$ cat config.mk
export PLATFORM = asap7
export DESIGN_NAME = id_ex_stage
export DESIGN_NICKNAME = d
export VERILOG_FILES = /design/src/rtl/id_ex_stage.sv
export SDC_FILE = /design/constraint.sdc
export NUM_CORES = 1
export LEC_CHECK = 0
export ABC_AREA = 0
export BUFFER_PORTS_ARGS = -buffer_cell BUFx2_ASAP7_75t_R
export CAP_MARGIN = 20
export CORE_MARGIN = 1
export CORE_UTILIZATION = 30
export CORNER = TC
export DETAILED_ROUTE_END_ITERATION = 10
export GPL_ROUTABILITY_DRIVEN = 0
export HOLD_SLACK_MARGIN = 10.0
export MAX_ROUTING_LAYER = M5
export PLACE_DENSITY = 0.63
export SLEW_MARGIN = 20
export SYNTH_ARGS = -nofsm -noshare
export SYNTH_HDL_FRONTEND = slang
export SYNTH_SLANG_ARGS = --single-unit
$ cat constraint.sdc
# times in ps, capacitances in fF
create_clock -name clk -period 395 [get_ports clk]
set_input_delay 59.25 -clock clk [delete_from_list [all_inputs] [get_ports clk]]
set_output_delay 59.25 -clock clk [all_outputs]
set_load 5 [all_outputs]
$ cat src/rtl/id_ex_stage.sv
module id_ex_stage #(
  parameter int WIDTH = 32,
  parameter int RA_W  = 5,
  parameter int CNT_W = 16
) (
  input  logic             clk,
  input  logic             rst_n,
  input  logic [5:0]       opcode_id,
  input  logic             mem_read_id,
  input  logic             mem_write_id,
  input  logic             mem_to_reg_id,
  input  logic             reg_dst_id,
  input  logic             reg_write_id,
  input  logic [1:0]       alu_op_id,
  input  logic [1:0]       alu_src_id,
  input  logic             flush,
  input  logic [WIDTH-1:0] pc_plus4_id,
  input  logic [WIDTH-1:0] rs_data_id,
  input  logic [WIDTH-1:0] rt_data_id,
  input  logic [WIDTH-1:0] imm_id,
  input  logic [RA_W-1:0]  rs_id,
  input  logic [RA_W-1:0]  rt_id,
  input  logic [RA_W-1:0]  rd_id,
  input  logic [5:0]       funct_id,
  input  logic             mem_read_mem,
  input  logic [RA_W-1:0]  dst_mem,
  output logic             stall,
  output logic             pc_write,
  output logic             if_id_write,
  output logic             mem_read_ex,
  output logic             mem_write_ex,
  output logic             mem_to_reg_ex,
  output logic             reg_dst_ex,
  output logic             reg_write_ex,
  output logic [1:0]       alu_op_ex,
  output logic [1:0]       alu_src_ex,
  output logic [WIDTH-1:0] pc_plus4_ex,
  output logic [WIDTH-1:0] rs_data_ex,
  output logic [WIDTH-1:0] rt_data_ex,
  output logic [WIDTH-1:0] imm_ex,
  output logic [RA_W-1:0]  rs_ex,
  output logic [RA_W-1:0]  rt_ex,
  output logic [RA_W-1:0]  rd_ex,
  output logic [5:0]       funct_ex,
  output logic [RA_W-1:0]  dst_ex,
  output logic             valid_ex,
  output logic [CNT_W-1:0] stall_count
);
  // ID/EX pipeline register with load-use and
  // ID-branch hazard detection.

  localparam logic [5:0] OP_R    = 6'd0;
  localparam logic [5:0] OP_ADDI = 6'd1;
  localparam logic [5:0] OP_SLTI = 6'd2;
  localparam logic [5:0] OP_LW   = 6'd3;
  localparam logic [5:0] OP_SW   = 6'd4;
  localparam logic [5:0] OP_BEQ  = 6'd5;
  localparam logic [5:0] OP_JR   = 6'd7;

  typedef struct packed {
    logic             mem_read;
    logic             mem_write;
    logic             mem_to_reg;
    logic             reg_dst;
    logic             reg_write;
    logic [1:0]       alu_op;
    logic [1:0]       alu_src;
    logic [WIDTH-1:0] pc_plus4;
    logic [WIDTH-1:0] rs_data;
    logic [WIDTH-1:0] rt_data;
    logic [WIDTH-1:0] imm;
    logic [RA_W-1:0]  rs;
    logic [RA_W-1:0]  rt;
    logic [RA_W-1:0]  rd;
    logic [5:0]       funct;
    logic [RA_W-1:0]  dst;
    logic             valid;
  } ex_t;

  ex_t              ex_d, ex_q;
  logic [CNT_W-1:0] cnt_d, cnt_q;
  logic             uses_rs, uses_rt, id_res;
  logic             m_ex, m_mem;
  logic             hz_lu, hz_br, hz_bl;

  // Decode which sources the ID instruction reads.
  always_comb begin
    uses_rs = 1'b0;
    uses_rt = 1'b0;
    id_res  = 1'b0;
    unique case (opcode_id)
      OP_R:    begin uses_rs = 1'b1; uses_rt = 1'b1; end
      OP_ADDI: uses_rs = 1'b1;
      OP_SLTI: uses_rs = 1'b1;
      OP_LW:   uses_rs = 1'b1;
      OP_SW:   begin uses_rs = 1'b1; uses_rt = 1'b1; end
      OP_BEQ:  begin
        uses_rs = 1'b1;
        uses_rt = 1'b1;
        id_res  = 1'b1;
      end
      OP_JR:   begin uses_rs = 1'b1; id_res = 1'b1; end
      default: ;
    endcase
  end

  function automatic logic match(
    input logic [RA_W-1:0] x,
    input logic [RA_W-1:0] rs,
    input logic [RA_W-1:0] rt,
    input logic            urs,
    input logic            urt
  );
    return (x != '0) &&
           ((x == rs && urs) || (x == rt && urt));
  endfunction

  // Hazard detection; independent of flush.
  always_comb begin
    m_ex  = match(ex_q.dst, rs_id, rt_id,
                  uses_rs, uses_rt);
    m_mem = match(dst_mem, rs_id, rt_id,
                  uses_rs, uses_rt);
    hz_lu = ex_q.valid && ex_q.mem_read && m_ex;
    hz_br = id_res && ex_q.valid &&
            ex_q.reg_write && m_ex;
    hz_bl = id_res && mem_read_mem && m_mem;
    stall = hz_lu || hz_br || hz_bl;
  end

  assign pc_write    = ~stall;
  assign if_id_write = ~stall;

  // Next EX state: capture ID, bubble on flush or stall.
  always_comb begin
    ex_d.mem_read   = mem_read_id;
    ex_d.mem_write  = mem_write_id;
    ex_d.mem_to_reg = mem_to_reg_id;
    ex_d.reg_dst    = reg_dst_id;
    ex_d.reg_write  = reg_write_id;
    ex_d.alu_op     = alu_op_id;
    ex_d.alu_src    = alu_src_id;
    ex_d.pc_plus4   = pc_plus4_id;
    ex_d.rs_data    = rs_data_id;
    ex_d.rt_data    = rt_data_id;
    ex_d.imm        = imm_id;
    ex_d.rs         = rs_id;
    ex_d.rt         = rt_id;
    ex_d.rd         = rd_id;
    ex_d.funct      = funct_id;
    ex_d.dst        = reg_dst_id ? rd_id : rt_id;
    ex_d.valid      = 1'b1;
    if (flush || stall) begin
      ex_d.mem_read   = 1'b0;
      ex_d.mem_write  = 1'b0;
      ex_d.mem_to_reg = 1'b0;
      ex_d.reg_dst    = 1'b0;
      ex_d.reg_write  = 1'b0;
      ex_d.alu_op     = 2'b00;
      ex_d.alu_src    = 2'b00;
      ex_d.valid      = 1'b0;
    end
  end

  // Saturating stall counter next state.
  always_comb begin
    cnt_d = cnt_q;
    if (stall && !flush && cnt_q != '1)
      cnt_d = cnt_q + 1'b1;
  end

  // EX register and counter.
  always_ff @(posedge clk or negedge rst_n) begin
    if (!rst_n) begin
      ex_q  <= '0;
      cnt_q <= '0;
    end else begin
      ex_q  <= ex_d;
      cnt_q <= cnt_d;
    end
  end

  assign mem_read_ex   = ex_q.mem_read;
  assign mem_write_ex  = ex_q.mem_write;
  assign mem_to_reg_ex = ex_q.mem_to_reg;
  assign reg_dst_ex    = ex_q.reg_dst;
  assign reg_write_ex  = ex_q.reg_write;
  assign alu_op_ex     = ex_q.alu_op;
  assign alu_src_ex    = ex_q.alu_src;
  assign pc_plus4_ex   = ex_q.pc_plus4;
  assign rs_data_ex    = ex_q.rs_data;
  assign rt_data_ex    = ex_q.rt_data;
  assign imm_ex        = ex_q.imm;
  assign rs_ex         = ex_q.rs;
  assign rt_ex         = ex_q.rt;
  assign rd_ex         = ex_q.rd;
  assign funct_ex      = ex_q.funct;
  assign dst_ex        = ex_q.dst;
  assign valid_ex      = ex_q.valid;
  assign stall_count   = cnt_q;

endmodule
$ cat asap7_excerpts/config.mk
# Excerpt of asap7/config.mk
# The design's config.mk overrides what is set with ?=.
export DONT_USE_CELLS          = *x1p*_ASAP7* *xp*_ASAP7*
export DONT_USE_CELLS          += SDF* ICG*
export MIN_ROUTING_LAYER       ?= M2
export MIN_CLK_ROUTING_LAYER   ?= M4
export MAX_ROUTING_LAYER       ?= M7
$ cat asap7_excerpts/tech.lef
# Excerpt of asap7/lef/asap7_tech_1x_201209.lef
LAYER M1
  TYPE ROUTING ;
  DIRECTION VERTICAL ;
  PITCH 0.036 ;
  WIDTH 0.018 ;
END M1
LAYER M2
  TYPE ROUTING ;
  DIRECTION HORIZONTAL ;
  WIDTH 0.018 ;
  PITCH 0.045 0.036 ;
END M2
LAYER M3
  TYPE ROUTING ;
  DIRECTION VERTICAL ;
  PITCH 0.036 ;
  WIDTH 0.018 ;
END M3
LAYER M4
  TYPE ROUTING ;
  DIRECTION HORIZONTAL ;
  PITCH 0.048 ;
  WIDTH 0.024 ;
END M4
LAYER M5
  TYPE ROUTING ;
  DIRECTION VERTICAL ;
  PITCH 0.048 ;
  WIDTH 0.024 ;
END M5
LAYER M6
  TYPE ROUTING ;
  DIRECTION HORIZONTAL ;
  PITCH 0.064 ;
  WIDTH 0.032 ;
END M6
LAYER M7
  TYPE ROUTING ;
  DIRECTION VERTICAL ;
  PITCH 0.064 ;
  WIDTH 0.032 ;
  TYPE ROUTING ;
  DIRECTION VERTICAL ;
END M7
# Excerpt of asap7/lef/asap7sc7p5t_28_R_1x_220121a.lef
SITE asap7sc7p5t
  CLASS CORE ;
  SIZE 0.054 BY 0.270 ;
END asap7sc7p5t
$ cat asap7_excerpts/setRC.tcl
# Excerpt of asap7/setRC.tcl
# kohm/um and fF/um, for estimates until the routed wires are extracted.
set_layer_rc -layer M2 -resistance 4.62311E-02 -capacitance 1.84542E-01
set_layer_rc -layer M3 -resistance 3.63251E-02 -capacitance 1.53955E-01
set_layer_rc -layer M4 -resistance 2.03083E-02 -capacitance 1.89434E-01
set_layer_rc -layer M5 -resistance 1.93005E-02 -capacitance 1.71593E-01
set_layer_rc -layer M6 -resistance 1.18619E-02 -capacitance 1.76146E-01
set_layer_rc -layer M7 -resistance 1.25311E-02 -capacitance 1.47030E-01
set_wire_rc -signal -resistance 3.23151E-02 -capacitance 1.73323E-01
set_wire_rc -clock -resistance 5.13971E-02 -capacitance 1.44549E-01
$ cat asap7_excerpts/cells.lib
/* Parts of the Liberty data used for synthesis and timing (excerpt, values as in the source).
   Cells: for some kinds of gate, the type with the most instances after synthesis (run 1). It also
   covers part of the worst setup path after layout (run 1). Delay tables are given for some arcs of
   that path, cut to the rows and columns near its slews and loads. Of an arc's conditions, only
   those that set its delay on the path are kept. All files have the units and conditions of the
   first. Everything else is left out. */
/* asap7/lib/NLDM/asap7sc7p5t_AO_RVT_TT_nldm_211120.lib.gz */
library (asap7sc7p5t_AO_RVT_TT_nldm_211120) {
  delay_model : table_lookup;
  capacitive_load_unit (1,ff);
  leakage_power_unit : "1pW";
  time_unit : "1ps";
  voltage_unit : "1V";
  nom_temperature : 25;
  nom_voltage : 0.7;
  operating_conditions (PVT_0P7V_25C) {
    process : 1;
    temperature : 25;
    voltage : 0.7;
  }
  lu_table_template (delay_template_7x7_x1) {
    variable_1 : input_net_transition;
    variable_2 : total_output_net_capacitance;
  }
  cell (AO21x1_ASAP7_75t_R) {
    area : 0.08748;
    pin (Y) {
      direction : output;
      function : "(A1 * A2) + (B)";
      timing () {
        related_pin : "B";
        timing_sense : positive_unate;
        timing_type : combinational;
        when : "(!A1 * A2)";
        cell_rise (delay_template_7x7_x1) {
          index_1 ("10, 20, 40");
          index_2 ("1.44, 2.88");
          values ( \
            "18.6053, 24.4576", \
            "21.5831, 27.4473", \
            "25.7789, 31.7062" \
          );
        }
      }
    }
    pin (A1) {
      direction : input;
      capacitance : 0.556025;
    }
    pin (A2) {
      direction : input;
      capacitance : 0.57002;
    }
    pin (B) {
      direction : input;
      capacitance : 0.570737;
    }
  }
}
/* asap7/lib/NLDM/asap7sc7p5t_INVBUF_RVT_TT_nldm_220122.lib.gz */
library (asap7sc7p5t_INVBUF_RVT_TT_nldm_211120) {
  lu_table_template (delay_template_7x7_x1) {
    variable_1 : input_net_transition;
    variable_2 : total_output_net_capacitance;
  }
  cell (BUFx6f_ASAP7_75t_R) {
    area : 0.1458;
    pin (Y) {
      direction : output;
      function : "A";
      timing () {
        related_pin : "A";
        timing_sense : positive_unate;
        timing_type : combinational;
        cell_fall (delay_template_7x7_x1) {
          index_1 ("5, 10, 20");
          index_2 ("2.88, 5.76");
          values ( \
            "15.8558, 18.1043", \
            "17.6858, 19.9362", \
            "21.2604, 23.4789" \
          );
        }
      }
    }
    pin (A) {
      direction : input;
      capacitance : 1.20287;
    }
  }
  cell (INVx1_ASAP7_75t_R) {
    area : 0.04374;
    leakage_power () {
      value : 51.1588;
    }
    pin (Y) {
      direction : output;
      function : "!A";
    }
    pin (A) {
      direction : input;
      capacitance : 0.619928;
    }
  }
  cell (INVx2_ASAP7_75t_R) {
    area : 0.05832;
    pin (Y) {
      direction : output;
      function : "!A";
      timing () {
        related_pin : "A";
        timing_sense : negative_unate;
        timing_type : combinational;
        cell_fall (delay_template_7x7_x1) {
          index_1 ("20, 40");
          index_2 ("1.44, 2.88");
          values ( \
            "9.59509, 12.9774", \
            "12.5998, 17.2747" \
          );
        }
      }
    }
    pin (A) {
      direction : input;
      capacitance : 1.19281;
    }
  }
}
/* asap7/lib/NLDM/asap7sc7p5t_SEQ_RVT_TT_nldm_220123.lib */
library (asap7sc7p5t_SEQ_RVT_TT_nldm_220123) {
  lu_table_template (delay_template_7x7) {
    variable_1 : input_net_transition;
    variable_2 : total_output_net_capacitance;
  }
  cell (DFFASRHQNx1_ASAP7_75t_R) {
    area : 0.37908;
    leakage_power () {
      value : 288.555;
    }
    pin (QN) {
      direction : output;
      function : "IQN";
      timing () {
        related_pin : "CLK";
        timing_sense : non_unate;
        timing_type : rising_edge;
        cell_fall (delay_template_7x7) {
          index_1 ("5, 10, 20");
          index_2 ("1.44, 2.88");
          values ( \
            "58.133, 67.2161", \
            "59.8579, 68.9454", \
            "63.2169, 72.3062" \
          );
        }
      }
    }
    pin (CLK) {
      direction : input;
      capacitance : 0.462899;
    }
    pin (D) {
      direction : input;
      capacitance : 0.561679;
    }
    pin (RESETN) {
      direction : input;
      capacitance : 0.73979;
    }
    pin (SETN) {
      direction : input;
      capacitance : 1.07945;
    }
    ff (IQN,IQNN) {
      clear : "!SETN";
      clocked_on : "CLK";
      next_state : "!D";
      preset : "!RESETN";
    }
  }
}
/* asap7/lib/NLDM/asap7sc7p5t_SIMPLE_RVT_TT_nldm_211120.lib.gz */
library (asap7sc7p5t_SIMPLE_RVT_TT_nldm_211120) {
  lu_table_template (delay_template_7x7_x1) {
    variable_1 : input_net_transition;
    variable_2 : total_output_net_capacitance;
  }
  cell (AND2x2_ASAP7_75t_R) {
    area : 0.08748;
    leakage_power () {
      value : 149.786;
    }
    pin (Y) {
      direction : output;
      function : "(A * B)";
    }
    pin (A) {
      direction : input;
      capacitance : 0.483326;
    }
    pin (B) {
      direction : input;
      capacitance : 0.526322;
    }
  }
  cell (XOR2x2_ASAP7_75t_R) {
    area : 0.16038;
    pin (Y) {
      direction : output;
      function : "(A * !B) + (!A * B)";
      timing () {
        related_pin : "A";
        timing_sense : negative_unate;
        timing_type : combinational;
        when : "B";
        cell_rise (delay_template_7x7_x1) {
          index_1 ("10, 20, 40");
          index_2 ("1.44, 2.88");
          values ( \
            "33.7981, 37.603", \
            "37.0541, 40.8184", \
            "42.2355, 46.0374" \
          );
        }
      }
    }
    pin (A) {
      direction : input;
      capacitance : 0.920837;
    }
    pin (B) {
      direction : input;
      capacitance : 0.972031;
    }
  }
}
**Cells and area after synthesis (run 1), for the excerpt's cell types**

Instances and area:

| cell | number | area (µm²) |
|---|---|---|
| INVx1 | 187 | 8.179 |
| DFFASRHQNx1 | 180 | 68.234 |
| AND2x2 | 16 | 1.400 |
| XOR2x2 | 10 | 1.604 |
| AO21x1 | 7 | 0.612 |
| BUFx6f | 1 | 0.146 |
| types not in the excerpt (20) | 75 | 9.258 |
| total | 476 | 89.434 |

**Cell delays on the worst setup path of the routed design (run 1)**

Loads are pin plus wire capacitance. Wire resistance can move a delay away from a plain table lookup.

- Path type: flip-flop to output port
- Launch clock arrival: 84.8 ps

Arc by arc:

| cell | arc | edges | input wire delay (ps) | input slew (ps) | load (fF) | arc delay (ps) |
|---|---|---|---|---|---|---|
| DFFASRHQNx1 | CLK->QN | rise->fall | 0.0 | 17.9 | 1.86 | 65.1 |
| XOR2x2 | A->Y | fall->rise | 0.2 | 31.3 | 0.72 | 38.1 |
| AND4x1 | B->Y | rise->rise | 0.1 | 9.6 | 0.68 | 28.7 |
| AND4x1 | B->Y | rise->rise | 0.1 | 14.0 | 0.60 | 29.3 |
| AO21x1 | B->Y | rise->rise | 0.0 | 13.8 | 1.54 | 20.1 |
| AO22x2 | A1->Y | rise->rise | 0.2 | 18.0 | 4.10 | 31.4 |
| INVx2 | A->Y | rise->fall | 1.4 | 25.4 | 2.65 | 13.4 |
| BUFx6f | A->Y | fall->fall | 0.3 | 15.1 | 5.26 | 21.0 |

- Data arrival time: 334.7 ps
- Data required time: 335.8 ps
- Setup slack: 1.1 ps

==> flow_metrics.tcl, run 1 <==
set metrics [dict create \
    run_status "completed" \
    combPwrFrac_pct 22.2 \
    intPower_uw 796 \
    first_iter_violations 197 \
    vdd_drop_max_mv 2.89 \
    clockBufferDepth 2 \
    power_frac_clock_pct 37.5 \
    synth.top_cell.area_share_pct 76.3 \
    post_drt_wl_per_cell_um 1.79 \
    worst_pin_slew_ps 207 \
    clk_pin_slew_ps 18 \
    synth_warnings 1 \
    yosysMostFrequentCell "INVx1" \
    crit_path_max_fanout 3 \
    clock.fmax_mhz 2540 \
    drc_errors 0 \
    synthFlopType "DFFASRHQNx1" \
    routed_wl_mm 2.92 \
    max_slew_margin_pct 35.3 \
    ys_async_sr_fraction_pct 100 \
    clock_skew_ps 5.84 \
    powerDensity_mw_per_mm2 6790 \
    die_h_um 19.3 \
    grtUsageTotal_pct 10.7 \
    clock_sinks 180 \
    multiInputGateArea_um2 12.7 \
    setup_viol 0 \
    yosysSeqAreaShare_pct 76.3 \
    fill_cells 1262 \
    io_pins 356 \
    area_growth_pct 85.9 \
    tritoncts "built" \
    ant_nets 0 \
    final_nets 1669 \
    min_period_ps 394 \
    rsz0062_at_grt "yes" \
    grt_pass1_wl_mm 3.76 \
    first_pass_iters 4 \
    grt-ovfl-total 0 \
    min_path_type "input port to flop" \
    die-width_um 19.3 \
    hpwl_mm 1.83 \
    core_um2 293 \
    regArea_um2 68.2 \
    grt_pass1_vias 7211 \
    cap_violations 0 \
    cp.required_ps 336 \
    syn_avg_cell_area_um2 0.188 \
    grt_start_max_net_pins 88 \
    syn_inst 476 \
    cts-htree-levels 4 \
    fp-row-count 63 \
    netSwitchingFraction_pct 29.5 \
    final.setup.tns_ps 0 \
    crit_arrival_ps 335 \
    antenna_cells 0 \
    critPathKind "flop to primary output" \
    io_buffers 355 \
    cts_buffers 17 \
    final_cell_count_no_fill 1634 \
    post-place-cells 1139 \
    num_vias 8344 \
    leakage_uw 0.116 \
    vias_per_cell 5.11 \
    start_util_pct 30.5 \
    seq_power_share_pct 40.3 \
    drv_slew 0 \
    p_sw_uw 334 \
    die_area_um2 371 \
    synth_cell_types 26 \
    hold_viol 0 \
    synthTopCellsByCount "187 x INVx1, 180 x DFFASRHQNx1, 16 x AND2x2" \
    clk_latency_ps 85 \
    yosysTopAreaCell "DFFASRHQNx1" \
    synth.area.top_cells "DFFASRHQNx1 76%, INVx1 9.1%, XNOR2x2 2.7%" \
    syn_area_um2 89.4 \
    fin_crit_sh_pct 99.7 \
    start_kind "flop" \
    end_kind "primary output" \
    synth-seq-cells 180 \
    drive_gt1_share_pct 60.1 \
    root_buffer "BUFx4" \
]
-- routing by layer --
metal,wire length (µm),vias up,GRT usage [%]
M1,-,3178,-
M2,836,4212,15.7
M3,1450,787,16.3
M4,498,167,5.71
M5,136,0,2.93
M6,0,0,-
M7,0,-,-
-- registers in the layout, summed over array words and instances (netlist names), 2 cells and up --
signal       flops
alu_op_ex        2
alu_src_ex       2
dst_ex           5
funct_ex         6
imm_ex          32
pc_plus4_ex     32
rd_ex            5
rs_data_ex      32
rs_ex            5
rt_data_ex      32
rt_ex            5
stall_count     16
-- worst paths after layout --
path	startpoint	end	slack [ps]	cells after the start
min in group asynchronous	rst_n	dst_ex[1]	27	3
worst min register to register	stall_count[2]	stall_count[2]	62	1
worst min-delay path	rs_id[0]	rs_ex[0]	17	3
worst max register to register	stall_count[3]	stall_count[10]	20	7
worst max-delay path	dst_ex[3]	if_id_write	1	7
max in group asynchronous	rst_n	rt_data_ex[21]	224	4
-- timing repair --
item,in CTS,in global routing
endpoints found under the setup margin,3,3
endpoints found under the hold margin,211,209
hold buffers,236,222
gates cloned,0,0
setup buffers,6,0
resized for setup,8,0
pin swaps,7,0
-- stage by stage --
stage	power, µW	worst slack (ps)	util (%)	instance area [µm²]	hold slack, ps
global placement	631	31.2	43.4	127	61.2
floorplan	551	28.9	-	97.3	38.1
global route	1160	-12.9	56.7	166	11.0
detailed placement	632	27.1	43.4	127	62.8
finish	1130	1.10	56.7	166	16.9
CTS	1090	-0.733	51.2	150	-27.7
-- layout by cell type, fill, tap and decap left out, drive strengths merged, types with 3 or more instances in the layout --
cell type,netlist,routed
AND2,18,18
AND3,5,5
AND4,10,10
AND5,6,6
AO21,7,7
AOI21,4,4
BUF,3,849
DFFASRHQN,180,180
INV,187,194
NOR2,10,10
OR4,3,3
TIEHI,1,180
XNOR2,21,21
XOR2,10,10
-- cells by family after synthesis --
group           synth area share (%)
simple gates                    6.28
other cells                   0.0489
compound gates                  2.23
flops                           76.3
buf+inv                         9.49
xor+xnor                        5.66
-- power groups by stage --
stage                     Combinational, µW  Sequential (µW)  Clock, µW
after floorplan                        87.4              464          0
after global placement                  167              464          0
after detailed placement                167              465          0
after CTS                               209              455        431
after global routing                    261              456        447
final                                   251              455        423
-- final cells by class --
cell class / count / area share [%]
sequential: 180 / 41.0
timing repair buffer: 825 / 36.5
multi-input combinational: 105 / 7.63
inverter: 187 / 4.93
tie: 180 / 4.74
clock buffer: 24 / 2.60
tap: 126 / 2.21
clock inverter: 7 / 0.342
-- worst max-delay path: stages, from the launching register on --
cell,delay (ps)
DFFASRHQNx1,65
XOR2x2,38
AND4x1,29
AND4x1,29
AO21x1,20
AO22x2,31
INVx2,13
BUFx6f,21
Power figures use the tool's default switching activity.
==> inputs of run 2 (changes only) <==
--- a/config.mk
+++ b/config.mk
@@ -5,7 +5,7 @@
 export SDC_FILE = /design/constraint.sdc
 export NUM_CORES = 1
 export LEC_CHECK = 0
-export ABC_AREA = 0
+export ABC_AREA = 1
 export BUFFER_PORTS_ARGS = -buffer_cell BUFx2_ASAP7_75t_R
 export CAP_MARGIN = 20
 export CORE_MARGIN = 1
@@ -15,7 +15,7 @@
 export GPL_ROUTABILITY_DRIVEN = 0
 export HOLD_SLACK_MARGIN = 10.0
 export MAX_ROUTING_LAYER = M5
-export PLACE_DENSITY = 0.63
+export PLACE_DENSITY = 0.62
 export SLEW_MARGIN = 20
 export SYNTH_ARGS = -nofsm -noshare
 export SYNTH_HDL_FRONTEND = slang
==> flow_metrics.tcl, run 2 <==
set metrics [dict create \
    syn_avg_cell_area_um2 0.181 \
    rsz0062_at_grt "yes" \
    fp-row-count 66 \
    synthTopCellsByCount "187 x INVx1, 180 x DFFASRHQNx1, 26 x XOR2x2" \
    critical_path.slowest_cell "DFFASRHQNx1" \
    root_buffer "BUFx4" \
    die_area_um2 403 \
    synth.top_cell.area_share_pct 69.6 \
    crit_family "flip-flops" \
    cts-htree-levels 4 \
    grtUsageTotal_pct 10.2 \
    clk_pin_slew_ps 18 \
    tritoncts "built" \
    drv_slew 0 \
    critPathKind "flop to primary output" \
    synthFlopType "DFFASRHQNx1" \
    dpl_worst_slack_ps 60.1 \
    final_cell_mix "819 x BUFx2, 186 x INVx1, 180 x DFFASRHQNx1, 180 x TIEHIx1, 26 x XOR2x2" \
    synth_cell_types 26 \
    drc_errors 0 \
    die_h_um 20.1 \
    clock_sinks 180 \
    hpwl_mm 1.91 \
    min_period_ps 385 \
    ant_nets 0 \
    min_path_type "input port to flop" \
    cp.required_ps 336 \
    cap_violations 0 \
    post-place-cells 1210 \
    num_vias 8741 \
    first_iter_violations 122 \
    yosysTopAreaCell "DFFASRHQNx1" \
    yosysMostFrequentCell "INVx1" \
    synth_warnings 1 \
    grt_pass1_vias 7808 \
    first_pass_iters 4 \
    slowest_delay_ps 78 \
    io_pins 356 \
    die-width_um 20.1 \
    max_slew_margin_pct 45.1 \
    post_drt_wl_per_cell_um 1.70 \
    final_cell_count_no_fill 1709 \
    crit_path_max_fanout 4 \
    routed_wl_mm 2.90 \
    leakage_uw 0.123 \
    core_um2 321 \
    grt-ovfl-total 0 \
    run_status "completed" \
    yosysSeqAreaShare_pct 69.6 \
    p_total_uw 1120 \
    area_growth_pct 78.8 \
    clockBufferDepth 2 \
    vdd_drop_max_mv 3.38 \
    powerDensity_mw_per_mm2 6380 \
    r2r_slack_ps 40 \
    setup_ws_ps 9.85 \
    grt_pass1_wl_mm 3.90 \
    syn_inst 541 \
    clock.fmax_mhz 2600 \
    final_nets 1740 \
    synth.area.top_cells "DFFASRHQNx1 70%, INVx1 8.3%, XOR2x2 4.3%" \
    crit_buf_inv 2 \
    syn_area_um2 98.1 \
    synth-seq-cells 180 \
    start_kind "flop" \
    fin_crit_sh_pct 97.5 \
    setup_viol 0 \
    crit_top_cell "NOR2x1" \
    drive_gt1_share_pct 59.7 \
    layout_commonest_cell "BUFx2" \
    crit_arrival_ps 326 \
    end_kind "primary output" \
    hold_viol 0 \
    worstPathCellList "XNOR2x2 -> NOR2x1 -> NAND2x1 -> NOR2x1 -> OAI21x1 -> NAND2x2 -> INVx2 -> BUFx6f" \
    io_buffers 355 \
    vias_per_cell 5.11 \
    grt_start_max_net_pins 90 \
    cts_buffers 17 \
    antenna_cells 0 \
    clk_latency_ps 87 \
    clock_skew_ps 6.09 \
    worst_pin_slew_ps 176 \
    start_util_pct 30.5 \
    ys_async_sr_fraction_pct 100 \
]
-- run 2: layout make-up --
class                   instances  area, µm²
clock inverters                 7      0.627
flip-flops and latches        180       68.2
multi-input cells             162       20.6
repair buffers                833       61.6
clock buffers                  22       4.04
inverters                     193       8.57
tie cells                     180       7.87
well taps                     132       3.85
fillers                      1428        146
-- run 2: final timing paths --
| kind | startpoint | endpoint | cells after the start |
|---|---|---|---|
| setup / recovery | dst_ex[3] | if_id_write | 8 |
| hold / removal | rs_id[3] | rs_ex[3] | 3 |
| setup reg to reg | dst_ex[2] | stall_count[10] | 10 |
| hold reg to reg | stall_count[13] | stall_count[13] | 3 |
| max in group asynchronous | rst_n | rs_ex[2] | 5 |
| min in group asynchronous | rst_n | rs_data_ex[11] | 4 |
-- run 2: kinds of logic after synthesis --
logic type | count (synthesis) | share of synthesized area [%]
buffers and inverters | 198 | 9.48
DFF | 180 | 69.6
and+or+nand+nor | 107 | 13.0
xor gates and xnor gates | 33 | 5.43
AOI/OAI and AO/OA | 22 | 2.44
other | 1 | 0.0446
-- run 2: worst min-delay path: cells and delay by family --
kind	cells	cell delay, ps
buffers and inverters	3	58
-- run 2: what timing repair did --
action | 4_1_cts | 5_1_grt
resized for setup | 4 | 4
hold buffers | 250 | 215
pin swaps | 2 | 2
setup buffers | 3 | 1
endpoints found under the setup margin | 3 | 3
endpoints found under the hold margin | 220 | 201
-- run 2: metal layers --
metal / vias to the layer above / track usage [%] / wire (µm)
M5: 0 / 5.27 / 254
M3: 586 / 17.2 / 1620
M4: 289 / 3.51 / 231
M7: - / - / 0
M6: 0 / - / 0
M2: 4513 / 12.3 / 801
M1: 3353 / - / -
-- run 2: power by group --
| group | internal (µW) | switching [µW] | leakage [µW] |
|---|---|---|---|
| registers | 438 | 10.9 | 0.0318 |
| clock network | 216 | 198 | 0.00663 |
| logic | 125 | 132 | 0.0849 |
-- run 2: per-stage QoR --
step                cell area [µm²]  util [%]  hold WS [ps]  TNS [ps]
global route                    175      54.6          10.7     -22.6
detailed placement              136      42.3          64.7         0
CTS                             159      49.5         -30.9     -7.05
global placement                136      42.3          64.6         0
finish                          175      54.6          18.0         0
floorplan                       106         -          38.1         0
